--- config.mk ---
export PLATFORM = ihp-sg13g2
export DESIGN_NAME = mc_pulse_scheduler_flat
export DESIGN_NICKNAME = d
export VERILOG_FILES = /design/src/rtl/mc_pulse_scheduler_if.sv /design/src/rtl/mc_pulse_scheduler.sv /design/src/flat_wrapper.sv
export SDC_FILE = /design/constraint.sdc
export NUM_CORES = 1
export LEC_CHECK = 0
export BUFFER_PORTS_ARGS = -buffer_cell sg13g2_buf_4
export CAP_MARGIN = 20
export CELL_PAD_IN_SITES_DETAIL_PLACEMENT = 1
export CELL_PAD_IN_SITES_GLOBAL_PLACEMENT = 2
export CORE_UTILIZATION = 35
export CTS_BUF_LIST = sg13g2_buf_2
export DETAILED_ROUTE_END_ITERATION = 8
export MAX_ROUTING_LAYER = Metal4
export PLACE_DENSITY = 0.9
export SLEW_MARGIN = 20
export SYNTH_ARGS = -nofsm -noshare
export SYNTH_HDL_FRONTEND = slang
export SYNTH_SLANG_ARGS = --single-unit
--- constraint.sdc ---
create_clock -name CLK -period 1.5 [get_ports CLK]
set_input_delay 0.3 -clock CLK [delete_from_list [all_inputs] [get_ports CLK]]
set_output_delay 0.3 -clock CLK [all_outputs]
set_load 0.05 [all_outputs]
--- src/rtl/mc_pulse_scheduler_if.sv ---
// Command/status bundle between the navigation side, the pulse modulator and one
// scheduler channel. The scheduler takes the slave view.
interface mc_pulse_scheduler_if;
    logic [4:0]  NavMod;
    logic        NavValid;
    logic        NavAck;
    logic [4:0]  OvrMod;
    logic        OvrValid;
    logic [20:0] Pulse;
    logic [4:0]  ModInfo;
    logic [4:0]  State;
    logic        PwmOut;
    logic        FrameStart;
    logic [1:0]  Src;

    modport master (
        output NavMod, NavValid, OvrMod, OvrValid, Pulse,
        input  NavAck, ModInfo, State, PwmOut, FrameStart, Src
    );

    modport slave (
        input  NavMod, NavValid, OvrMod, OvrValid, Pulse,
        output NavAck, ModInfo, State, PwmOut, FrameStart, Src
    );
endinterface

--- src/rtl/mc_pulse_scheduler.sv ---
// Servo frame timebase, command arbiter and ESC PWM driver for one motor channel.
// Define MC_WATCHDOG_EN to force neutral after WDT_FRAMES frames without a nav strobe.
module mc_pulse_scheduler #(
    parameter int CLK_RATE    = 100000000,
    parameter int FRAME_MS    = 20,
    parameter int STATE_COUNT = 24,
    parameter int WDT_FRAMES  = 25
) (
    input logic                 CLK,
    input logic                 RST,
    mc_pulse_scheduler_if.slave bus
);
    localparam longint      FRAME_TICKS = longint'(CLK_RATE) * FRAME_MS / 1000;
    localparam logic [20:0] FRAME_LAST  = 21'(FRAME_TICKS - 1);
    localparam logic [20:0] WIDTH_MIN   = 21'(CLK_RATE / 1000);
    localparam logic [20:0] WIDTH_MAX   = 21'(CLK_RATE / 500);
    localparam logic [20:0] WIDTH_RST   = 21'(longint'(CLK_RATE) * 3 / 2000);
    localparam logic [4:0]  STATE_LAST  = 5'(STATE_COUNT - 1);
    localparam logic [4:0]  NEUTRAL     = 5'b00001;
    localparam logic [1:0]  SRC_NEUTRAL = 2'd0;
    localparam logic [1:0]  SRC_NAV     = 2'd1;
    localparam logic [1:0]  SRC_OVR     = 2'd2;

    logic [20:0] frame_cnt;
    logic [20:0] width;
    logic [20:0] pulse_clamped;
    logic [21:0] pwm_end;
    logic [4:0]  state;
    logic [4:0]  mod_info;
    logic [4:0]  nav_pend;
    logic [4:0]  sel_mod;
    logic [1:0]  src;
    logic [1:0]  sel_src;
    logic        pwm;
    logic        frame_start;
    logic        nav_ack;
    logic        nav_seen;
    logic        wdt_expired;
    logic        wrap;

    assign wrap = (frame_cnt == FRAME_LAST);

`ifdef MC_WATCHDOG_EN
    localparam int                WDT_W   = $clog2(WDT_FRAMES + 1);
    localparam logic [WDT_W-1:0]  WDT_SAT = WDT_W'(WDT_FRAMES);

    logic [WDT_W-1:0] wdt_cnt;

    // A strobe on the saturating edge wins over the increment.
    always_ff @(posedge CLK) begin
        if (RST)
            wdt_cnt <= '0;
        else if (bus.NavValid)
            wdt_cnt <= '0;
        else if (wrap && (wdt_cnt != WDT_SAT))
            wdt_cnt <= wdt_cnt + 1'b1;
    end

    assign wdt_expired = (wdt_cnt == WDT_SAT);
`else
    // No watchdog: expiry can only come from a nonsensical negative limit.
    assign wdt_expired = (WDT_FRAMES < 0);
`endif

    // Until the first nav strobe after reset there is no real command, so report neutral.
    always_comb begin
        sel_mod = nav_pend;
        sel_src = SRC_NAV;
        if (bus.OvrValid) begin
            sel_mod = bus.OvrMod;
            sel_src = SRC_OVR;
        end else if (!nav_seen || wdt_expired) begin
            sel_mod = NEUTRAL;
            sel_src = SRC_NEUTRAL;
        end
        if (sel_mod[1:0] == 2'b11)
            sel_mod[1:0] = 2'b01;
    end

    always_comb begin
        pulse_clamped = bus.Pulse;
        if (bus.Pulse < WIDTH_MIN)
            pulse_clamped = WIDTH_MIN;
        else if (bus.Pulse > WIDTH_MAX)
            pulse_clamped = WIDTH_MAX;
    end

    assign pwm_end = 22'd3 + {1'b0, width};

    always_ff @(posedge CLK) begin
        if (RST) begin
            frame_cnt   <= '0;
            state       <= '0;
            frame_start <= 1'b0;
            mod_info    <= NEUTRAL;
            src         <= SRC_NEUTRAL;
            nav_pend    <= NEUTRAL;
            nav_seen    <= 1'b0;
            nav_ack     <= 1'b0;
            width       <= WIDTH_RST;
            pwm         <= 1'b0;
        end else begin
            nav_ack     <= bus.NavValid;
            frame_start <= wrap;
            if (bus.NavValid) begin
                nav_pend <= bus.NavMod;
                nav_seen <= 1'b1;
            end
            if (wrap) begin
                frame_cnt <= '0;
                state     <= (state == STATE_LAST) ? 5'd0 : state + 1'b1;
                mod_info  <= sel_mod;
                src       <= sel_src;
            end else begin
                frame_cnt <= frame_cnt + 1'b1;
            end
            // Pulse reflects the ModInfo latched at the wrap by FrameCnt==2.
            if (frame_cnt == 21'd2)
                width <= pulse_clamped;
            pwm <= ({1'b0, frame_cnt} >= 22'd3) && ({1'b0, frame_cnt} < pwm_end);
        end
    end

    assign bus.NavAck     = nav_ack;
    assign bus.ModInfo    = mod_info;
    assign bus.State      = state;
    assign bus.PwmOut     = pwm;
    assign bus.FrameStart = frame_start;
    assign bus.Src        = src;
endmodule
--- src/flat_wrapper.sv ---
// flat-port wrapper written by rule: the top's interface ports become plain ports
module mc_pulse_scheduler_flat 
#(
    parameter int CLK_RATE    = 100000000,
    parameter int FRAME_MS    = 20,
    parameter int STATE_COUNT = 24,
    parameter int WDT_FRAMES  = 25
)
  (CLK, RST, bus_NavMod, bus_NavValid, bus_OvrMod, bus_OvrValid, bus_Pulse, bus_NavAck, bus_ModInfo, bus_State, bus_PwmOut, bus_FrameStart, bus_Src);
  mc_pulse_scheduler_if bus_i ();
  input logic CLK;
  input logic RST;
  input wire logic [$bits(bus_i.NavMod)-1:0] bus_NavMod;
  input wire logic [$bits(bus_i.NavValid)-1:0] bus_NavValid;
  input wire logic [$bits(bus_i.OvrMod)-1:0] bus_OvrMod;
  input wire logic [$bits(bus_i.OvrValid)-1:0] bus_OvrValid;
  input wire logic [$bits(bus_i.Pulse)-1:0] bus_Pulse;
  output wire logic [$bits(bus_i.NavAck)-1:0] bus_NavAck;
  output wire logic [$bits(bus_i.ModInfo)-1:0] bus_ModInfo;
  output wire logic [$bits(bus_i.State)-1:0] bus_State;
  output wire logic [$bits(bus_i.PwmOut)-1:0] bus_PwmOut;
  output wire logic [$bits(bus_i.FrameStart)-1:0] bus_FrameStart;
  output wire logic [$bits(bus_i.Src)-1:0] bus_Src;
  assign bus_i.NavMod = bus_NavMod;
  assign bus_i.NavValid = bus_NavValid;
  assign bus_i.OvrMod = bus_OvrMod;
  assign bus_i.OvrValid = bus_OvrValid;
  assign bus_i.Pulse = bus_Pulse;
  assign bus_NavAck = bus_i.NavAck;
  assign bus_ModInfo = bus_i.ModInfo;
  assign bus_State = bus_i.State;
  assign bus_PwmOut = bus_i.PwmOut;
  assign bus_FrameStart = bus_i.FrameStart;
  assign bus_Src = bus_i.Src;
  mc_pulse_scheduler #(.CLK_RATE(CLK_RATE), .FRAME_MS(FRAME_MS), .STATE_COUNT(STATE_COUNT), .WDT_FRAMES(WDT_FRAMES)) u_core (.CLK(CLK), .RST(RST), .bus(bus_i));
endmodule
==> results of run 1 <==
[worst register-to-register path, delay by kind of cell (launching register included)]
kind / cells / stage delay, ns
and+or+nand+nor: 6 / 0.61
buffers and inverters: 3 / 0.34
DFF: 1 / 0.20
AOI/OAI and AO/OA: 1 / 0.18
xor gates and xnor gates: 1 / 0.07
[path summary, 6_finish.rpt]
check | from | end | cells after the start
setup / recovery | u_core.width[7]$_SDFFE_PP1P_ | u_core.bus.PwmOut$_SDFF_PP0_ | 11
hold / removal | bus_NavValid | u_core.bus.NavAck$_SDFF_PP0_ | 2
setup reg to reg | u_core.width[7]$_SDFFE_PP1P_ | u_core.bus.PwmOut$_SDFF_PP0_ | 11
hold reg to reg | u_core.bus.ModInfo[1]$_SDFFE_PP0P_ | u_core.bus.ModInfo[1]$_SDFFE_PP0P_ | 2
[logic make-up after synthesis]
kind of cell / count (synthesis)
compound gates: 101
xor+xnor: 25
mux: 7
flops: 60
buf+inv: 76
simple gates: 205
other cells: 1
[state kept, by name, indices dropped and copies added, names as in the netlist]
| register | count |
|---|---|
| u_core.bus.Src | 2 |
| u_core.bus.State | 5 |
| u_core.bus.PwmOut | 1 |
| u_core.nav_pend | 5 |
| u_core.bus.NavAck | 1 |
| u_core.frame_cnt | 21 |
| u_core.nav_seen | 1 |
| u_core.width | 18 |
| u_core.bus.ModInfo | 5 |
| u_core.bus.FrameStart | 1 |
[stage by stage]
stage / setup WS (ns) / hold slack, ns / cell area [um^2] / util
floorplan: 0.00221 / 0.281 / 7390 / -
global placement: -0.0747 / 0.275 / 8160 / 0.428
detailed placement: -0.141 / 0.288 / 8160 / 0.428
CTS: 0.000158 / 0.108 / 8400 / 0.441
global route: -0.0955 / 0.0698 / 8590 / 0.450
finish: -0.0235 / 0.125 / 8590 / 0.450
[power groups by stage]
stage	clock, W	sequential (W)	combinational [W]
2_1_floorplan	0	0.00222	0.000144
6_report	0.000603	0.00219	0.000275
4_1_cts	0.000627	0.00218	0.000263
5_1_grt	0.000696	0.00218	0.000307
3_3_place_gp	0	0.00222	0.000248
3_5_place_dp	0	0.00222	0.000256
[layer usage]
| layer | vias to the layer above | track usage |
|---|---|---|
| Metal1 | 1935 | - |
| Metal2 | 1638 | 0.182 |
| Metal3 | 68 | 0.101 |
| Metal4 | 0 | 0 |
| Metal5 | - | - |
[cell type report]
type / instances / area (um^2)
clock buffer: 17 / 154
fill: 1424 / 10500
tie: 60 / 435
timing repair buffer: 131 / 1360
sequential: 60 / 2950
clock inverter: 4 / 21.8
multi-input combinational: 338 / 3490
inverter: 33 / 180
[layout by cell type (no fill, tap or decap), drive strengths merged]
cell    netlist  routed
a221oi       10      10
and4          9       9
a21o         13      13
nand3        16      16
mux2          7       7
tiehi         1      60
and2          9       9
and3          5       5
nor3         10      10
inv          33      37
a22oi        12      12
nand3b        2       2
nor2         53      53
buf          43     148
nand4         8       8
nand2        31      31
nor2b        12      12
or2          10      10
o21ai        30      30
nand2b       24      24
xor2         10      10
nor4         15      15
dfrbpq       60      60
xnor2        15      15
a21oi        36      36
or3           1       1
[what timing repair did]
action,4_1_cts,5_1_grt
gates resized for setup,5,29
endpoints found under the setup margin,19,40
pin swaps,5,21
setup buffers,5,15
==> impl_metrics.json, run 1 <==
{
  "placed_cells_incl_taps": 604,
  "synth_warnings": 1,
  "syn_inst": 475,
  "synth_comb_area_leader": "simple AND/OR/NAND/NOR gates",
  "grt.total_usage": 0.0951,
  "areaGrowthSynthToFinish_pct": 23.8,
  "antenna_cells": 0,
  "routed-via-count": 3641,
  "violations": "fanout limit, setup timing",
  "cap_violations": 0,
  "period_minus_slack_ns": 1.52,
  "synth.area.top_cells": "dfrbpq_1 (42%), nor2_1 (5.4%), a21oi_1 (4.7%)",
  "yosysMostFrequentCell": "dfrbpq_1",
  "initial_utilization": 0.364,
  "p_leak_nw": 627,
  "fin_skew_ns": 0.0125,
  "cp_top_family": "simple AND/OR/NAND/NOR gates",
  "num_rows": 36,
  "required_ns": 1.70,
  "p_int_w": 0.00252,
  "wl_metal3_um": 6210,
  "synth_compound_area_frac": 0.150,
  "gr-total-overflow": 0,
  "drtIter0Drc": 180,
  "dp_hpwl_um": 12400,
  "r2r_slack_ns": -0.02,
  "drc": 0,
  "grt_pass1_wl_um": 24500,
  "hold_viol_final": 0,
  "power_frac_comb": 0.090,
  "ir_drop_mv": 5.81,
  "path_clk_slew_ns": 0.06,
  "p_clk_frac": 0.197,
  "hp-class": "primary input to flop",
  "die_area_mm2": 0.0309,
  "cts_tree": "built",
  "synth-seq-area-share": 0.424,
  "cp_slowest_stage_delay_ns": 0.20,
  "crit_type": "flop to flop",
  "ys_ff_latch": 60,
  "max_freq_ghz": 0.656,
  "chipWidth_um": 176,
  "ios": 50,
  "nWellTaps": 0,
  "path_buf_inv": 3,
  "top_layer_used": "Metal4",
  "setup_ws_ns": -0.0235,
  "fin_crit_sh": 1.02,
  "routed_wirelength_um": 15400,
  "antenna_left": 0,
  "path_cells": "nand4_1 -> buf_1 -> nor4_2 -> buf_2 -> buf_8 -> xnor2_1 -> a221oi_1 -> nor2_1 -> nor3_1 -> nand4_1 -> nand4_1",
  "die_h_um": 176,
  "yosys.area.top_type": "dfrbpq_1",
  "switching_share": 0.177,
  "wl_metal4_um": 351,
  "clk_latency_ns": 0.33,
  "outcome": "complete, but fails checks",
  "antenna_found_initial": 0,
  "synth_mux_area_frac": 0.0183,
  "io_buffers": 49,
  "drv_fanout": 1,
  "nets": 676,
  "seqPwrFrac": 0.713,
  "grt_max_degree": 17,
  "cts_inserted_buffers": 17,
  "p_per_area_mw_per_mm2": 357,
  "cts_sinks": 60,
  "synth-main-ff-cell": "dfrbpq_1",
  "critPathLaunchType": "flop",
  "vias_per_cell": 5.66,
  "metal2_length_um": 8820,
  "tightest_slew_ns": 0.301,
  "layout.cells.non_filler": 643,
  "synth_top_cells_by_count": "dfrbpq_1 (60), nor2_1 (52), a21oi_1 (36)",
  "syn_area_per_cell_um2": 14.6,
  "cts_buffer_depth": 2,
  "setup_tns_ns": -0.0235,
  "syn_area_mm2": 0.00694,
  "routabilityCongestion": 0.627,
  "total_power_w": 0.00306,
  "finalSetupViolations": 1,
  "wire_per_inst_um": 23.9,
  "path_max_fanout": 5,
  "grt_pass1_vias": 3798,
  "fp.coreArea_mm2": 0.0191,
  "p_switching_w": 0.000543,
  "ctsHoldBuffers": 0,
  "slowest_stage": "dfrbpq_1",
  "endpoint_kind": "flop",
  "relSlewSlack": 0.880,
  "critical_path.most_common_cell": "nand4_1",
  "crit_arrival_ns": 1.73,
  "rsz0062_at_grt": "true",
  "drive_above_1_share": 0.170,
  "final_max_slew_viol_count": 0,
  "cts_root_buffer": "buf_2",
  "yosys.area_share.simple": 0.273,
  "firstDrtPassIters": 4,
  "cts-htree-levels": 4,
  "synth_xor_area_frac": 0.0523,
  "synth_cell_type_count": 32,
  "yosys.area.top_type_share": 0.424
}
(Power assumes the default switching activity.)
==> run 2: changes to the inputs <==
--- a/config.mk
+++ b/config.mk
@@ -14,6 +14,7 @@
 export DETAILED_ROUTE_END_ITERATION = 8
 export MAX_ROUTING_LAYER = Metal4
 export PLACE_DENSITY = 0.9
+export SKIP_CTS_REPAIR_TIMING = 1
 export SLEW_MARGIN = 20
 export SYNTH_ARGS = -nofsm -noshare
 export SYNTH_HDL_FRONTEND = slang
==> impl_metrics.json, run 2 (synthesized netlist as in run 1, its figures left out) <==
{
  "dp_hpwl_um": 12400,
  "fin_crit_sh": 1.04,
  "clk_latency_ns": 0.33,
  "routabilityCongestion": 0.627,
  "period_minus_slack_ns": 1.56,
  "path_max_fanout": 5,
  "setup_ws_ns": -0.0557,
  "critPathLaunchType": "flop",
  "n_fill_cell": 1420,
  "wl_metal3_um": 6230,
  "timing.rr.end": "u_core.bus.PwmOut$_SDFF_PP0_",
  "antenna_found_initial": 0,
  "tightest_slew_ns": 0.299,
  "post-route-util": 0.447,
  "max_freq_ghz": 0.643,
  "path_clk_slew_ns": 0.06,
  "wire_per_inst_um": 24.1,
  "p_int_w": 0.00252,
  "place_ws_ns": -0.141,
  "chipWidth_um": 176,
  "grt_max_degree": 17,
  "min_from": "bus_NavValid",
  "drc": 0,
  "cts_buffer_depth": 2,
  "regArea_mm2": 0.00295,
  "die_h_um": 176,
  "fp.coreArea_mm2": 0.0191,
  "grt.total_usage": 0.0944,
  "wl_metal4_um": 369,
  "p_clk_frac": 0.197,
  "p_per_area_mw_per_mm2": 359,
  "outcome": "complete, but fails checks",
  "hp-class": "primary input to flop",
  "final_area_mm2": 0.00853,
  "drive_above_1_share": 0.162,
  "hold_viol_final": 0,
  "initial_utilization": 0.364,
  "p_leak_nw": 630,
  "seqPwrFrac": 0.714,
  "nWellTaps": 0,
  "ios": 50,
  "cts_root_buffer": "buf_2",
  "cts_tree": "built",
  "rsz0062_at_grt": "true",
  "p_switching_w": 0.000542,
  "drtIter0Drc": 153,
  "drv_fanout": 1,
  "vias_per_cell": 5.64,
  "nets": 670,
  "cap_violations": 0,
  "crit_arrival_ns": 1.76,
  "setup.worst_path.end": "u_core.bus.PwmOut$_SDFF_PP0_",
  "cts_inserted_buffers": 17,
  "finalSetupViolations": 1,
  "crit_type": "flop to flop",
  "io_buffers": 49,
  "grt_pass1_wl_um": 24300,
  "required_ns": 1.70,
  "r2r.worst_path.cells": 10,
  "routed-via-count": 3595,
  "place_area_mm2": 0.00816,
  "fin_skew_ns": 0.0125,
  "switching_share": 0.177,
  "r2r_start": "u_core.width[7]$_SDFFE_PP1P_",
  "final_cell_mix": "buf_1 (67), tiehi (60), dfrbpq_1 (56)",
  "final_common_cell": "buf_1",
  "metal2_length_um": 8750,
  "multi_input_area_mm2": 0.00349,
  "antenna_cells": 0,
  "cts_sinks": 60,
  "grt_pass1_vias": 3770,
  "routed_wirelength_um": 15300,
  "firstDrtPassIters": 4,
  "largest_register_ffs": 21,
  "cts-htree-levels": 4,
  "die_area_mm2": 0.0309,
  "num_rows": 36,
  "endpoint_kind": "flop",
  "gr-total-overflow": 0,
  "top_regs": "u_core.frame_cnt (21), u_core.width (18)",
  "r2r_slack_ns": -0.06,
  "power_frac_comb": 0.089,
  "violations": "fanout limit, setup timing",
  "ir_drop_mv": 6.47,
  "antenna_left": 0,
  "crit_path_start": "u_core.width[7]$_SDFFE_PP1P_",
  "hold_ws_ns": 0.126,
  "regMostFlops": "u_core.frame_cnt",
  "relSlewSlack": 0.881,
  "final_max_slew_viol_count": 0,
  "areaGrowthSynthToFinish_pct": 22.9
}
==> run 2: cell count changes in the layout (fill, tap and decap cells not counted), sizes merged <==
cell and change:
buf -6
==> run 2: cell type report <==
| type | count | share of cell area |
|---|---|---|
| Timing Repair Buffer | 125 | 0.152 |
| Multi-Input combinational cell | 338 | 0.409 |
| Inverter | 33 | 0.0211 |
| Sequential cell | 60 | 0.346 |
| Clock inverter | 4 | 0.00255 |
| Clock buffer | 17 | 0.0181 |
| Tie cell | 60 | 0.0511 |
==> run 2: stage by stage <==
step	setup TNS, ns	cells	total power [W]
2_1_floorplan	0	534	0.00236
3_3_place_gp	-0.182	604	0.00246
3_5_place_dp	-0.872	604	0.00247
4_1_cts	-1.48	625	0.00307
5_1_grt	-1.32	637	0.00318
6_report	-0.0557	637	0.00306
==> run 2: worst min path at each step <==
stage	to	slack, ns	cells past startpoint
after floorplan	u_core.nav_pend[1]$_SDFFE_PP0P_	0.28	2
after global placement	u_core.bus.ModInfo[1]$_SDFFE_PP0P_	0.27	2
after detailed placement	u_core.bus.ModInfo[1]$_SDFFE_PP0P_	0.29	2
after CTS	u_core.bus.NavAck$_SDFF_PP0_	0.11	2
after global routing	u_core.bus.NavAck$_SDFF_PP0_	0.07	2
final	u_core.bus.NavAck$_SDFF_PP0_	0.13	2
==> run 2: metal layers <==
metal | vias up | share of wire | global-route usage
Metal5 | - | 0 | -
Metal4 | 0 | 0.024 | 0
Metal3 | 63 | 0.41 | 0.101
Metal2 | 1607 | 0.57 | 0.180
Metal1 | 1925 | - | -
==> run 2: critical path, stage by stage, from the launching register on <==
cell and delay (ns):
dfrbpq_1 0.20, nand4_1 0.19, nor4_2 0.17, buf_2 0.13, buf_4 0.11, xnor2_1 0.08, a221oi_1 0.17, nor2_1 0.07
nor3_1 0.11, nand4_1 0.14, nand4_1 0.06
==> run 2: power groups by stage <==
stage,combinational [W],sequential (W),clock (W)
6_report,0.000272,0.00219,0.000603
5_1_grt,0.000304,0.00218,0.000696
4_1_cts,0.000257,0.00218,0.000627
3_5_place_dp,0.000256,0.00222,0
3_3_place_gp,0.000248,0.00222,0
2_1_floorplan,0.000144,0.00222,0
==> run 3: changes to the inputs <==
--- a/config.mk
+++ b/config.mk
@@ -5,15 +5,15 @@
 export SDC_FILE = /design/constraint.sdc
 export NUM_CORES = 1
 export LEC_CHECK = 0
-export BUFFER_PORTS_ARGS = -buffer_cell sg13g2_buf_4
 export CAP_MARGIN = 20
 export CELL_PAD_IN_SITES_DETAIL_PLACEMENT = 1
 export CELL_PAD_IN_SITES_GLOBAL_PLACEMENT = 2
-export CORE_UTILIZATION = 35
+export CORE_UTILIZATION = 37
 export CTS_BUF_LIST = sg13g2_buf_2
 export DETAILED_ROUTE_END_ITERATION = 8
+export DONT_BUFFER_PORTS = 1
 export MAX_ROUTING_LAYER = Metal4
-export PLACE_DENSITY = 0.9
+export PLACE_DENSITY = 0.89
 export SKIP_CTS_REPAIR_TIMING = 1
 export SLEW_MARGIN = 20
 export SYNTH_ARGS = -nofsm -noshare
==> impl_metrics.json, run 3 (synthesized netlist as in run 1, its figures left out) <==
{
  "setup_tns_ns": -0.198,
  "cts_inserted_buffers": 17,
  "fin_skew_ns": 0.0148,
  "die_h_um": 172,
  "power_frac_comb": 0.063,
  "p_per_area_mw_per_mm2": 385,
  "regMostFlops": "u_core.frame_cnt",
  "wire_per_inst_um": 25.2,
  "outcome": "complete, but fails checks",
  "nets": 616,
  "setup_ws_ns": -0.0944,
  "gr-total-overflow": 0,
  "grt_pass1_vias": 3569,
  "nWellTaps": 0,
  "drv_fanout": 1,
  "crit_type": "flop to flop",
  "path_max_fanout": 6,
  "largest_register_ffs": 21,
  "p_switching_w": 0.000527,
  "firstDrtPassIters": 4,
  "min_from": "RST",
  "r2r_slack_ns": -0.09,
  "cap_violations": 0,
  "routed-via-count": 3427,
  "areaGrowthSynthToFinish_pct": 12.2,
  "cts-htree-levels": 4,
  "top_regs": "u_core.frame_cnt (21), u_core.width (18)",
  "grt_pass1_wl_um": 22500,
  "fp.coreArea_mm2": 0.0180,
  "r2r.worst_path.cells": 8,
  "final_cell_mix": "buf_1 (62), tiehi (60), dfrbpq_1 (54)",
  "finalSetupViolations": 5,
  "routed_wirelength_um": 14700,
  "crit_arrival_ns": 1.78,
  "cts_sinks": 60,
  "critPathLaunchType": "flop",
  "violations": "fanout limit, setup timing",
  "hold_viol_final": 0,
  "p_int_w": 0.00247,
  "tightest_slew_ns": 0.303,
  "period_minus_slack_ns": 1.59,
  "ir_drop_mv": 3.44,
  "chipWidth_um": 172,
  "cts_tree": "built",
  "final_max_slew_viol_count": 0,
  "drc": 0,
  "max_freq_ghz": 0.627,
  "cts_buffer_depth": 2,
  "total_power_w": 0.00300,
  "placed_cells_incl_taps": 546,
  "n_fill_cell": 1347,
  "hold_depth": 1,
  "antenna_left": 0,
  "seqPwrFrac": 0.732,
  "routabilityCongestion": 0.654,
  "endpoint_kind": "flop",
  "io_buffers": 0,
  "initial_utilization": 0.385,
  "dp_hpwl_um": 11400,
  "fin_crit_sh": 1.06,
  "grt_max_degree": 35,
  "p_clk_frac": 0.205,
  "ios": 50,
  "grt.total_usage": 0.0925,
  "timing.rr.end": "u_core.frame_cnt[18]$_SDFF_PP0_",
  "layout.cells.non_filler": 583,
  "drtIter0Drc": 181,
  "cts_root_buffer": "buf_2",
  "antenna_cells": 0,
  "antenna_found_initial": 0,
  "rsz0062_at_grt": "true",
  "switching_share": 0.176,
  "vias_per_cell": 5.88,
  "drive_above_1_share": 0.0858,
  "r2r_start": "u_core.frame_cnt[2]$_SDFF_PP0_",
  "hold_ws_ns": 0.0394,
  "p_leak_nw": 603,
  "num_rows": 35,
  "die_area_mm2": 0.0296,
  "path_clk_slew_ns": 0.06,
  "hp-class": "primary input to flop",
  "holdPathEnd": "u_core.width[9]$_SDFFE_PP0P_",
  "final_common_cell": "buf_1",
  "required_ns": 1.68,
  "clk_latency_ns": 0.32,
  "relSlewSlack": 0.879
}
-- run 3: how the worst max path moves through the flow --
stage	cells past startpoint	slack (ns)	endpoint	start
2_1_floorplan	10	0.002	u_core.frame_cnt[20]$_SDFF_PP0_	u_core.frame_cnt[5]$_SDFF_PP0_
5_1_grt	9	-0.20	u_core.bus.PwmOut$_SDFF_PP0_	u_core.width[4]$_SDFFE_PP1P_
4_1_cts	8	-0.11	u_core.bus.PwmOut$_SDFF_PP0_	u_core.width[7]$_SDFFE_PP1P_
3_5_place_dp	9	-0.08	u_core.bus.PwmOut$_SDFF_PP0_	u_core.width[6]$_SDFFE_PP1P_
3_3_place_gp	8	-0.05	u_core.bus.PwmOut$_SDFF_PP0_	u_core.width[7]$_SDFFE_PP1P_
6_report	8	-0.09	u_core.frame_cnt[18]$_SDFF_PP0_	u_core.frame_cnt[2]$_SDFF_PP0_
-- run 3: cell type report --
type | instances | area, um^2 | area share
clock buffer | 17 | 154 | 0.0198
clock inverter | 4 | 21.8 | 0.00280
inverter | 33 | 180 | 0.0231
multi-input combinational | 338 | 3480 | 0.446
sequential | 60 | 2950 | 0.379
tie | 60 | 435 | 0.0559
timing repair buffer | 71 | 570 | 0.0732
-- run 3: worst max-delay path, stage by stage, from the launching register on --
cell      delay (ns)
dfrbpq_2        0.20
nand4_1         0.19
nor4_2          0.20
and4_1          0.20
and2_1          0.10
and3_2          0.19
nand4_1         0.17
xor2_1          0.14
nor2_1          0.07
-- run 3: metal layers --
layer   GRT usage  wire length (um)  vias up
Metal1          -                 -     1807
Metal2      0.168              8150     1563
Metal3      0.106              6250       57
Metal4   0.000153               280        0
Metal5          -                 0        -
-- run 3: power by group through the flow --
| stage | logic [W] | registers [W] | clock network [W] |
|---|---|---|---|
| after floorplan | 0.000144 | 0.00222 | 0 |
| after global placement | 0.000166 | 0.00223 | 0 |
| after detailed placement | 0.000172 | 0.00223 | 0 |
| after CTS | 0.000172 | 0.00219 | 0.000641 |
| after global routing | 0.000213 | 0.00219 | 0.000717 |
| final | 0.000189 | 0.00219 | 0.000614 |
-- run 3: through the flow --
step	area (um^2)	util	setup WS (ns)
floorplan	7390	-	0.00221
global placement	7390	0.410	-0.0519
detailed placement	7390	0.410	-0.0838
CTS	7570	0.420	-0.110
global route	7790	0.432	-0.203
finish	7790	0.432	-0.0944
